## config.mk

```make
export PLATFORM = ihp-sg13g2
export DESIGN_NAME = chord_song_reader
export DESIGN_NICKNAME = d
export VERILOG_FILES = /design/src/rtl/chord_song_reader_pkg.sv /design/src/rtl/chord_song_reader_min3.sv /design/src/rtl/chord_song_reader.sv
export SDC_FILE = /design/constraint.sdc
export NUM_CORES = 1
export LEC_CHECK = 0
export BUFFER_PORTS_ARGS = -buffer_cell sg13g2_buf_2
export CORE_MARGIN = 25
export CORE_UTILIZATION = 47
export DETAILED_ROUTE_END_ITERATION = 7
export GPL_TIMING_DRIVEN = 1
export PLACE_DENSITY = 0.68
export SLEW_MARGIN = 20
export SYNTH_ARGS = -nofsm -noshare
export SYNTH_HDL_FRONTEND = slang
export SYNTH_SLANG_ARGS = --single-unit
```

## constraint.sdc

```tcl
create_clock -name clk -period 2.78 [get_ports clk]
set_input_delay 0.139 -clock clk [delete_from_list [all_inputs] [get_ports clk]]
set_output_delay 0.139 -clock clk [all_outputs]
set_load 0.05 [all_outputs]
```

## src/rtl/chord_song_reader_pkg.sv

```systemverilog
// Shared widths, ROM word field offsets and sequencer states for the chord song reader.
package chord_song_reader_pkg;

    localparam int ADDR_W = 9;
    localparam int NOTE_W = 6;
    localparam int DUR_W  = 6;
    localparam int WORD_W = 1 + 2 + NOTE_W + DUR_W;

    // ROM word layout: {last_in_chord, voice[1:0], note, duration}
    localparam int DUR_LSB   = 0;
    localparam int DUR_MSB   = DUR_LSB + DUR_W - 1;
    localparam int NOTE_LSB  = DUR_MSB + 1;
    localparam int NOTE_MSB  = NOTE_LSB + NOTE_W - 1;
    localparam int VOICE_LSB = NOTE_MSB + 1;
    localparam int VOICE_MSB = VOICE_LSB + 1;
    localparam int LAST_BIT  = VOICE_MSB + 1;

    typedef enum logic [2:0] {
        S_IDLE,
        S_FETCH,
        S_READ,
        S_CALC,
        S_ADVANCE,
        S_DONE
    } state_t;

endpackage

```

## src/rtl/chord_song_reader_min3.sv

```systemverilog
// Minimum of three durations ignoring zeros; all_zero flags that none is sounding.
module min3_nonzero
    import chord_song_reader_pkg::*;
(
    input  logic [DUR_W-1:0] a,
    input  logic [DUR_W-1:0] b,
    input  logic [DUR_W-1:0] c,
    output logic [DUR_W-1:0] min_val,
    output logic             all_zero
);

    always_comb begin
        // NOTE: every output gets a default first, so no path can infer a latch.
        min_val = '0;
        if (a != '0) min_val = a;
        if (b != '0 && (min_val == '0 || b < min_val)) min_val = b;
        if (c != '0 && (min_val == '0 || c < min_val)) min_val = c;
        all_zero = (min_val == '0);
    end

endmodule

```

## src/rtl/chord_song_reader.sv

```systemverilog
// Walks the song ROM, groups entries into chords for the three-voice player,
// and waits time_advance beats (shortest remaining note) between chords.
module chord_song_reader
    import chord_song_reader_pkg::*;
(
    input  logic              clk,
    input  logic              reset,
    input  logic              start,
    input  logic              beat,
    output logic [ADDR_W-1:0] rom_addr,
    input  logic [WORD_W-1:0] rom_data,
    output logic [NOTE_W-1:0] note1,
    output logic [NOTE_W-1:0] note2,
    output logic [NOTE_W-1:0] note3,
    output logic [DUR_W-1:0]  duration1,
    output logic [DUR_W-1:0]  duration2,
    output logic [DUR_W-1:0]  duration3,
    output logic              new_note1,
    output logic              new_note2,
    output logic              new_note3,
    output logic [DUR_W-1:0]  time_advance,
    output logic              time_advance_ready,
    output logic              song_done,
    output logic              busy
);

    state_t            state;
    logic [ADDR_W:0]   addr;
    logic [ADDR_W:0]   addr_inc;
    logic [DUR_W-1:0]  rem1, rem2, rem3;
    logic [DUR_W-1:0]  bc;
    logic [DUR_W-1:0]  bc_next;
    logic [DUR_W-1:0]  min_rem;
    logic              rem_all_zero;

    logic              entry_last;
    logic [1:0]        entry_voice;
    logic [NOTE_W-1:0] entry_note;
    logic [DUR_W-1:0]  entry_dur;

    assign entry_last  = rom_data[LAST_BIT];
    assign entry_voice = rom_data[VOICE_MSB:VOICE_LSB];
    assign entry_note  = rom_data[NOTE_MSB:NOTE_LSB];
    assign entry_dur   = rom_data[DUR_MSB:DUR_LSB];

    assign addr_inc = addr + 1'b1;
    assign bc_next  = bc + 1'b1;

    min3_nonzero u_min3 (
        .a        (rem1),
        .b        (rem2),
        .c        (rem3),
        .min_val  (min_rem),
        .all_zero (rem_all_zero)
    );

    // NOTE: all state and outputs use non-blocking assignments so every register
    // samples pre-edge values regardless of statement order.
    always_ff @(posedge clk or posedge reset) begin
        if (reset) begin
            state              <= S_IDLE;
            addr               <= '0;
            rem1               <= '0;
            rem2               <= '0;
            rem3               <= '0;
            bc                 <= '0;
            rom_addr           <= '0;
            note1              <= '0;
            note2              <= '0;
            note3              <= '0;
            duration1          <= '0;
            duration2          <= '0;
            duration3          <= '0;
            new_note1          <= 1'b0;
            new_note2          <= 1'b0;
            new_note3          <= 1'b0;
            time_advance       <= '0;
            time_advance_ready <= 1'b0;
            song_done          <= 1'b0;
            busy               <= 1'b0;
        end else begin
            new_note1          <= 1'b0;
            new_note2          <= 1'b0;
            new_note3          <= 1'b0;
            time_advance_ready <= 1'b0;

            case (state)
                S_IDLE, S_DONE: begin
                    if (start) begin
                        state     <= S_FETCH;
                        addr      <= '0;
                        rom_addr  <= '0;
                        rem1      <= '0;
                        rem2      <= '0;
                        rem3      <= '0;
                        song_done <= 1'b0;
                        busy      <= 1'b1;
                    end
                end

                // rom_addr was loaded on entry; the ROM registers it this cycle.
                S_FETCH: state <= S_READ;

                S_READ: begin
                    addr <= addr_inc;
                    if (entry_dur != '0) begin
                        case (entry_voice)
                            2'd1: begin
                                note1 <= entry_note; duration1 <= entry_dur;
                                rem1  <= entry_dur;  new_note1 <= 1'b1;
                            end
                            2'd2: begin
                                note2 <= entry_note; duration2 <= entry_dur;
                                rem2  <= entry_dur;  new_note2 <= 1'b1;
                            end
                            2'd3: begin
                                note3 <= entry_note; duration3 <= entry_dur;
                                rem3  <= entry_dur;  new_note3 <= 1'b1;
                            end
                            default: ;
                        endcase
                    end
                    if (entry_last || addr_inc[ADDR_W]) begin
                        state <= S_CALC;
                    end else begin
                        state    <= S_FETCH;
                        rom_addr <= addr_inc[ADDR_W-1:0];
                    end
                end

                S_CALC: begin
                    time_advance       <= min_rem;
                    time_advance_ready <= 1'b1;
                    if (!rem_all_zero) begin
                        state <= S_ADVANCE;
                        bc    <= '0;
                    end else if (addr[ADDR_W]) begin
                        state     <= S_DONE;
                        song_done <= 1'b1;
                        busy      <= 1'b0;
                    end else begin
                        state    <= S_FETCH;
                        rom_addr <= addr[ADDR_W-1:0];
                    end
                end

                S_ADVANCE: begin
                    if (beat) begin
                        bc   <= bc_next;
                        rem1 <= (rem1 != '0) ? rem1 - 1'b1 : rem1;
                        rem2 <= (rem2 != '0) ? rem2 - 1'b1 : rem2;
                        rem3 <= (rem3 != '0) ? rem3 - 1'b1 : rem3;
                        if (bc_next == time_advance) begin
                            if (addr[ADDR_W]) begin
                                state     <= S_DONE;
                                song_done <= 1'b1;
                                busy      <= 1'b0;
                            end else begin
                                state    <= S_FETCH;
                                rom_addr <= addr[ADDR_W-1:0];
                            end
                        end
                    end
                end

                default: state <= S_IDLE;
            endcase
        end
    end

endmodule

```

==> results.toml, run 1 <==
[layout]
fin_area_um2 = 11000
layout-drive-gt1-share_pct = 14.2
reg_top3 = "addr: 10 flops, rom_addr: 9 flops"
area_growth_pct = 12.4
largest_reg_flops = 10
instances_no_fill = 691
antennaDiodeCount = 0
regMostFlops = "addr"
layout.nets = 710
n_fill_cell = 1084
final_common_cell = "dfrbpq_1"
layout_common_cells = "dfrbpq_1 (94), o21ai_1 (92), buf_2 (75)"

[clocking]
cts_made_buffers = 17
hold_buffers = 0
path_clk_slew_ps = 30
clk_latency_ps = 300
root_buffer = "buf_8"
postCtsSetupBuffers = 0
cts_buffer_depth = 2
cts_resized = 0
cts_tree = "done"
htreeDepth = 4
cts_sinks = 94

[grt]
grt_max_degree = 17
track_usage_pct = 7.19
grt_first_pass_wirelength_mm = 31.7
first_global_vias = 4701
antenna_found_initial = 0
overflow = 0

[synthesis]
yosysUniqueCellTypes = 32
syn_avg_cell_area_um2 = 16.1
synthCells = 610
yosys_warnings = 1
synth_flop_cell = "dfrbpq_1"
yosysSeqAreaShare_pct = 47.0
syn_nets = 629
synth_area_um2 = 9810
synth-seq-cells = 94

[timing]
drv_fanout = 1
clock_skew_ps = 12.2
finalHoldViolCount = 0
max_freq_mhz = 405
report.final.slew_viol_count = 0
rsz0062_at_grt = "no"
min_period_over_period_pct = 88.8
finalSetupViolations = 0
tightest_slew_ps = 439
worst_slack_ps = 310
slew_headroom_pct = 82.5
period_minus_slack_ps = 2470
setup_tns_ps = 0
worst_hold_slack_ps = 49.5

[worst_setup_path]
cp_top_family = "compound AO/OA/AOI/OAI gates"
r2r.worst_path.cells = 12
worst-path-buf-inv = 3
worstSetupPathType = "flop to flop"
path_cells = "buf_1 > nor2b_1 > a221oi_1 > a221oi_1 > buf_1 > nor3_1 > nor4_1 > a221oi_1 > o21ai_1 > buf_1 > mux2_1 > mux2_1"
cp-start-kind = "flop"
r2r_setup_slack_ps = 310
cp-end-kind = "flop"
timing.rr.start = "rem1[2]$_DFFE_PP0P_"
cp_slowest_cell = "a221oi_1"
reg2reg_to = "time_advance[1]$_DFFE_PP0P_"
critPathMaxStageDelay_ps = 410
required_ps = 2960
worstPathMaxFanout = 7
arrival_ps = 2650

[routing]
ant_nets = 0
routedWlPerCell_um = 29.3
via_per_inst = 6.71
drtIter0Drc = 291
wl_metal4_um = 585
dr_total_vias = 4638
drt-metal2-wl_mm = 11.2
top_layer_used = "Metal5"
drc = 0
drtPass1Iterations = 4
wl_mm = 20.3
dr_wl_metal3_mm = 8.52

[placed_design]
gp_congestion = 0.499
port_buffers = 75
place_ws_ps = 397
placedInstanceArea_um2 = 10300
dp_cells = 672
dp_hpwl_mm = 15.9

[pwr]
vdd_drop_max_uv = 11200
swShare_pct = 36.0
p_leak_nw = 641
p_seq_share_pct = 40.3
p_switching_mw = 2.41
cellPowerDensity_nw_per_um2 = 608
p_comb_share_pct = 40.8
p_int_mw = 4.29
pwr-share-clk_pct = 19.0

[floorplanning]
io_pins = 76
initial_core_util_pct = 48.7
rows = 37
tap_cells = 0
core-area_um2 = 20100
die_h_um = 194
design.die.area_um2 = 37800
fp.dieW_um = 194

[min_path]
hp-class = "primary input to flop"
min_from = "rom_data[10]"
holdPathStages = 2
hold-path-endpoint = "note2[4]$_DFFE_PP0P_"

[status]
violations = "max-fanout violations"
status = "finished with violations"

[run]
drv_cap = 0
## logic make-up (layout without fill, tap and decap cells)
logic type / count (synthesis) / count (layout) / synth area share (%)
and+or+nand+nor: 204 / 204 / 18.6
buffers and inverters: 96 / 177 / 7.75
xor gates and xnor gates: 8 / 8 / 1.18
AOI/OAI and AO/OA: 155 / 155 / 15.8
muxes: 53 / 53 / 9.80
DFF: 94 / 94 / 47.0
## metal layers
layer | global-route usage, % | vias to the layer above
Metal3 | 10.8 | 119
Metal1 | - | 2341
Metal2 | 18.8 | 2176
Metal5 | 0 | -
Metal4 | 0 | 2
## Yosys cell counts (12+ instances only)
library cell | n | area share, %
and2_1 | 15 | 1.4
nor2_1 | 40 | 3.0
nand2b_1 | 19 | 1.8
dfrbpq_1 | 94 | 47
mux2_1 | 53 | 9.8
a221oi_1 | 12 | 1.8
buf_1 | 41 | 3.0
o21ai_1 | 92 | 8.5
inv_1 | 38 | 2.1
nor2b_1 | 14 | 1.3
nand2_1 | 49 | 3.6
nand3_1 | 14 | 1.3
nor3_1 | 14 | 1.3
a21oi_1 | 19 | 1.8
a22oi_1 | 23 | 2.5
## power groups by stage
stage | registers, mW | logic [mW] | clock network (mW)
6_report | 2.70 | 2.73 | 1.27
5_1_grt | 2.74 | 2.97 | 1.34
4_1_cts | 2.70 | 2.73 | 1.29
3_5_place_dp | 2.71 | 2.71 | 0
3_3_place_gp | 2.70 | 2.67 | 0
2_1_floorplan | 3.10 | 1.74 | 0
## layout make-up
class / count / area [um^2] / area share [%]
Timing Repair Buffer: 120 / 1010 / 9.14
Sequential cell: 94 / 4600 / 41.8
Clock inverter: 2 / 10.9 / 0.0988
Inverter: 38 / 207 / 1.88
Multi-Input combinational cell: 420 / 4440 / 40.3
Clock buffer: 17 / 749 / 6.80
## worst max-delay path by stage
stage | from | slack [ps] | depth (start not counted) | end
final | rem1[2]$_DFFE_PP0P_ | 310 | 12 | time_advance[1]$_DFFE_PP0P_
after global placement | rem1[2]$_DFFE_PP0P_ | 440 | 10 | rom_addr[6]$_DFFE_PP0P_
after CTS | rem2[2]$_DFFE_PP0P_ | 360 | 9 | rom_addr[8]$_DFFE_PP0P_
after detailed placement | rem1[2]$_DFFE_PP0P_ | 400 | 10 | rom_addr[6]$_DFFE_PP0P_
after floorplan | reset | 810 | 1 | addr[0]$_DFFE_PP0P_
after global routing | rem1[2]$_DFFE_PP0P_ | 120 | 12 | time_advance[0]$_DFFE_PP0P_
## through the flow
stage / power, mW / utilization, %
after floorplan: 4.84 / -
after global placement: 5.38 / 51.0
after detailed placement: 5.43 / 51.0
after CTS: 6.71 / 54.7
after global routing: 7.06 / 54.7
final: 6.70 / 54.7
## worst reg2reg max path, stage delays in order (launching register included)
cell and delay (ps):
dfrbpq_1 230, buf_1 140, nor2b_1 120, a221oi_1 60, a221oi_1 410, buf_1 180, nor3_1 70, nor4_1 200
a221oi_1 140, o21ai_1 300, buf_1 200, mux2_1 190, mux2_1 110
Power figures use the tool's default switching activity.
==> run 2, diff against run 1 <==
--- a/config.mk
+++ b/config.mk
@@ -6,11 +6,13 @@
 export NUM_CORES = 1
 export LEC_CHECK = 0
 export BUFFER_PORTS_ARGS = -buffer_cell sg13g2_buf_2
+export CELL_PAD_IN_SITES_DETAIL_PLACEMENT = 1
+export CELL_PAD_IN_SITES_GLOBAL_PLACEMENT = 1
 export CORE_MARGIN = 25
 export CORE_UTILIZATION = 47
 export DETAILED_ROUTE_END_ITERATION = 7
 export GPL_TIMING_DRIVEN = 1
-export PLACE_DENSITY = 0.68
+export PLACE_DENSITY_LB_ADDON = 0.1
 export SLEW_MARGIN = 20
 export SYNTH_ARGS = -nofsm -noshare
 export SYNTH_HDL_FRONTEND = slang
==> results.toml, run 2 (same netlist as run 1, synthesis figures left out) <==
[clocking]
root_buffer = "buf_8"
cts_resized = 0
clk_latency_ps = 300
cts_made_buffers = 17
cts_buffer_depth = 2
path_clk_slew_ps = 30
cts_sinks = 94
postCtsSetupBuffers = 0
htreeDepth = 4
cts_tree = "done"
hold_buffers = 0

[timing]
max_freq_mhz = 411
finalHoldViolCount = 0
clock_skew_ps = 12.5
drv_fanout = 1
slew_headroom_pct = 80.9
min_period_over_period_pct = 87.6
finalSetupViolations = 0
setup_tns_ps = 0
tightest_slew_ps = 479
report.final.slew_viol_count = 0
period_minus_slack_ps = 2430
worst_hold_slack_ps = 52.7
rsz0062_at_grt = "no"

[routing]
dr_total_vias = 4628
drtIter0Drc = 260
drtPass1Iterations = 5
drc = 0
wl_mm = 22.0
routedWlPerCell_um = 31.9
ant_nets = 0
via_per_inst = 6.70

[worst_setup_path]
crit_top_cell = "a221oi_1"
worstSetupStartpoint = "rem1[2]$_DFFE_PP0P_"
worstPathMaxFanout = 7
cp-end-kind = "flop"
required_ps = 2940
critPathMaxStageDelay_ps = 410
worstSetupPathType = "flop to flop"
cp-start-kind = "flop"
timing.rr.start = "rem1[2]$_DFFE_PP0P_"
arrival_ps = 2590
cp_slowest_cell = "a221oi_1"
path_cells = "buf_1 > nor2b_1 > a221oi_1 > a221oi_1 > buf_1 > or3_1 > a21oi_1 > or4_1 > a221oi_1 > o21ai_1 > o21ai_1"

[pwr]
p_switching_mw = 2.47
cellPowerDensity_nw_per_um2 = 614
vdd_drop_max_uv = 20300
pwr-share-clk_pct = 18.8
p_leak_nw = 569
p_seq_share_pct = 40.1
swShare_pct = 36.5
p_int_mw = 4.30
p_comb_share_pct = 41.2

[layout]
regArea_um2 = 4600
layout_common_cells = "dfrbpq_1 (94), o21ai_1 (92), buf_2 (76)"
area_growth_pct = 12.4
regMostFlops = "addr"
fin_util_pct = 54.7
antennaDiodeCount = 0
instances_no_fill = 691
layout.nets = 710
n_fill_cell = 1337
layout-drive-gt1-share_pct = 14.3
multi_input_comb_area_um2 = 4440
largest_reg_flops = 10
final_common_cell = "dfrbpq_1"
reg_top3 = "addr: 10 flops, rom_addr: 9 flops"

[placed_design]
dp_cells = 672
dp_hpwl_mm = 16.9
gp_congestion = 0.542
port_buffers = 75

[grt]
overflow = 0
grt_max_degree = 17
antenna_found_initial = 0
track_usage_pct = 7.82
grt_first_pass_wirelength_mm = 34.7
first_global_vias = 4992

[floorplanning]
io_pins = 76
rows = 37
design.die.area_um2 = 37800
initial_core_util_pct = 48.7
fp.dieW_um = 194
core-area_um2 = 20100
die_h_um = 194
tap_cells = 0

[run]
drv_cap = 0

[min_path]
min_from = "rom_data[11]"
hp-class = "primary input to flop"

[status]
status = "finished with violations"
violations = "max-fanout violations"
[run 2: cell count changes in the layout (fill, tap and decap cells not counted)]
cell,before,now
buf_1,45,44
buf_2,75,76
[run 2: final cells by class]
cell class / count / area share [%]
Sequential cell: 94 / 41.8
Clock inverter: 2 / 0.0987
Clock buffer: 17 / 6.80
Timing Repair Buffer: 120 / 9.15
Inverter: 38 / 1.88
Multi-Input combinational cell: 420 / 40.3
[run 2: power groups by stage]
stage	Clock [mW]	Sequential [mW]	Combinational [mW]
3_5_place_dp	0	2.72	2.78
5_1_grt	1.35	2.76	3.04
4_1_cts	1.30	2.72	2.79
2_1_floorplan	0	3.10	1.74
6_report	1.27	2.71	2.79
3_3_place_gp	0	2.71	2.72
[run 2: critical path: cells and delay by family (launching register included)]
| family | cells | cell delay [ps] |
|---|---|---|
| compound gates | 6 | 1270 |
| buf+inv | 2 | 320 |
| flops | 1 | 220 |
| simple gates | 3 | 480 |
[run 2: path summary, 6_finish.rpt]
kind	end	slack (ps)	cells past startpoint
setup / recovery	bc[3]$_DFFE_PP0P_	350	11
hold / removal	note2[5]$_DFFE_PP0P_	50	2
hold reg to reg	duration1[5]$_DFFE_PP0P_	280	2
min in group asynchronous	rom_addr[7]$_DFFE_PP0P_	200	2
setup reg to reg	bc[3]$_DFFE_PP0P_	350	11
max in group asynchronous	rem2[0]$_DFFE_PP0P_	1850	5
[run 2: stage by stage]
step | total power [mW] | cell area [um^2] | setup WS, ps
global route | 7.16 | 11000 | 160
floorplan | 4.84 | 9810 | 812
finish | 6.77 | 11000 | 345
detailed placement | 5.50 | 10300 | 382
global placement | 5.43 | 10300 | 531
CTS | 6.81 | 11000 | 359
[run 2: routing by layer]
layer	GRT usage, %	routed length, um
Metal3	12.4	9670
Metal2	19.6	11900
Metal4	0.0688	438
Metal5	0	0
==> run 3, diff against run 2 <==
==> constraint.sdc (replaced) <==
create_clock -name clk -period 2.78 [get_ports clk]
set_input_delay 0.834 -clock clk [delete_from_list [all_inputs] [get_ports clk]]
set_output_delay 0.834 -clock clk [all_outputs]
set_load 0.05 [all_outputs]
==> results.toml, run 3 (same netlist as run 1, synthesis figures left out) <==
[layout]
reg_top3 = "addr: 10 flops, rom_addr: 9 flops"
regMostFlops = "addr"
layout.nets = 711
instances_no_fill = 692
layout-drive-gt1-share_pct = 14.6
final_common_cell = "dfrbpq_1"
antennaDiodeCount = 0
largest_reg_flops = 10
layout_common_cells = "dfrbpq_1 (94), o21ai_1 (92), buf_2 (78)"
area_growth_pct = 12.5
n_fill_cell = 1345

[floorplanning]
design.die.area_um2 = 37800
rows = 37
die_h_um = 194
fp.dieW_um = 194
tap_cells = 0
io_pins = 76
initial_core_util_pct = 48.7
core-area_um2 = 20100

[clocking]
cts_sinks = 94
root_buffer = "buf_8"
cts_tree = "done"
cts_resized = 0
cts_made_buffers = 17
postCtsSetupBuffers = 0
htreeDepth = 4
hold_buffers = 0
cts_buffer_depth = 2
clk_latency_ps = 300
path_clk_slew_ps = 30

[pwr]
swShare_pct = 36.8
p_seq_share_pct = 39.8
vdd_drop_max_uv = 10700
cellPowerDensity_nw_per_um2 = 617
p_leak_nw = 574
p_comb_share_pct = 41.5
pwr-share-clk_pct = 18.7
p_int_mw = 4.30
p_switching_mw = 2.51

[worst_setup_path]
worst-path-buf-inv = 2
cp-end-kind = "flop"
cp_slowest_cell = "a221oi_1"
arrival_ps = 2740
critPathMaxStageDelay_ps = 430
worstSetupPathType = "flop to flop"
worstPathMaxFanout = 7
cp-start-kind = "flop"
path_cells = "buf_1 > nor2b_1 > a221oi_1 > a221oi_1 > or2_1 > mux2_1 > or3_1 > a21o_1 > a21oi_1 > buf_1 > o21ai_1"
cp_top_family = "compound AO/OA/AOI/OAI gates"
required_ps = 2950

[grt]
track_usage_pct = 7.76
first_global_vias = 4908
grt_max_degree = 17
grt_first_pass_wirelength_mm = 34.4
antenna_found_initial = 0
overflow = 0

[timing]
period_minus_slack_ps = 2570
report.final.slew_viol_count = 0
drv_fanout = 1
setup_tns_ps = 0
min_period_over_period_pct = 92.6
finalHoldViolCount = 0
rsz0062_at_grt = "no"
worst_hold_slack_ps = 294
clock_skew_ps = 12.0
slew_headroom_pct = 80.7
max_freq_mhz = 388
finalSetupViolations = 0
tightest_slew_ps = 484

[routing]
drtPass1Iterations = 4
drt-metal2-wl_mm = 12.1
dr_wl_metal3_mm = 9.68
routedWlPerCell_um = 31.9
drc = 0
dr_total_vias = 4597
wl_metal4_um = 295
ant_nets = 0
wl_mm = 22.1
top_layer_used = "Metal5"
via_per_inst = 6.64
drtIter0Drc = 269

[placed_design]
gp_congestion = 0.541
dp_cells = 673
dp_hpwl_mm = 17.1
port_buffers = 75

[status]
status = "finished with violations"
violations = "max-fanout violations"

[min_path]
hp-class = "flop to flop"

[run]
drv_cap = 0
run 3: final timing paths:
kind | start | to | slack [ps] | cells past startpoint
max reg2reg | rem1[2]$_DFFE_PP0P_ | rom_addr[2]$_DFFE_PP0P_ | 210 | 11
max in group asynchronous | reset | bc[2]$_DFFE_PP0P_ | 1270 | 5
max | rem1[2]$_DFFE_PP0P_ | rom_addr[2]$_DFFE_PP0P_ | 210 | 11
min reg2reg | duration2[5]$_DFFE_PP0P_ | duration2[5]$_DFFE_PP0P_ | 290 | 2
min in group asynchronous | reset | note1[4]$_DFFE_PP0P_ | 840 | 2
min | duration2[5]$_DFFE_PP0P_ | duration2[5]$_DFFE_PP0P_ | 290 | 2
run 3: final cells by class:
cell class,instances,area [um^2],share of cell area (%)
Clock buffer,17,749,6.79
Clock inverter,2,10.9,0.0987
Timing Repair Buffer,121,1020,9.24
Multi-Input combinational cell,420,4440,40.3
Inverter,38,207,1.87
Sequential cell,94,4600,41.7
run 3: tightest hold or removal path, delay by kind of cell, from the launching register on:
family	cells	cell delay (ps)
AO/OA/AOI/OAI	1	40
flip-flops	1	180
AND/OR/NAND/NOR	1	40
run 3: per-layer routing:
| layer | global-route usage (%) | vias up |
|---|---|---|
| Metal5 | 0 | - |
| Metal4 | 0.0688 | 2 |
| Metal3 | 12.1 | 54 |
| Metal2 | 19.6 | 2197 |
| Metal1 | - | 2344 |
run 3: stage by stage:
step	power, mW	setup slack [ps]	cell area [um^2]	utilization (%)
after floorplan	4.84	117	9810	-
after detailed placement	5.52	286	10300	51.0
after global placement	5.44	391	10300	51.0
after CTS	6.83	266	11000	54.8
after global routing	7.16	19.1	11000	54.8
final	6.81	206	11000	54.8
run 3: power by group through the flow:
stage	clock, mW	sequential (mW)	combinational, mW
3_3_place_gp	0	2.71	2.73
5_1_grt	1.34	2.76	3.06
2_1_floorplan	0	3.10	1.74
4_1_cts	1.29	2.71	2.82
3_5_place_dp	0	2.72	2.80
6_report	1.27	2.71	2.82
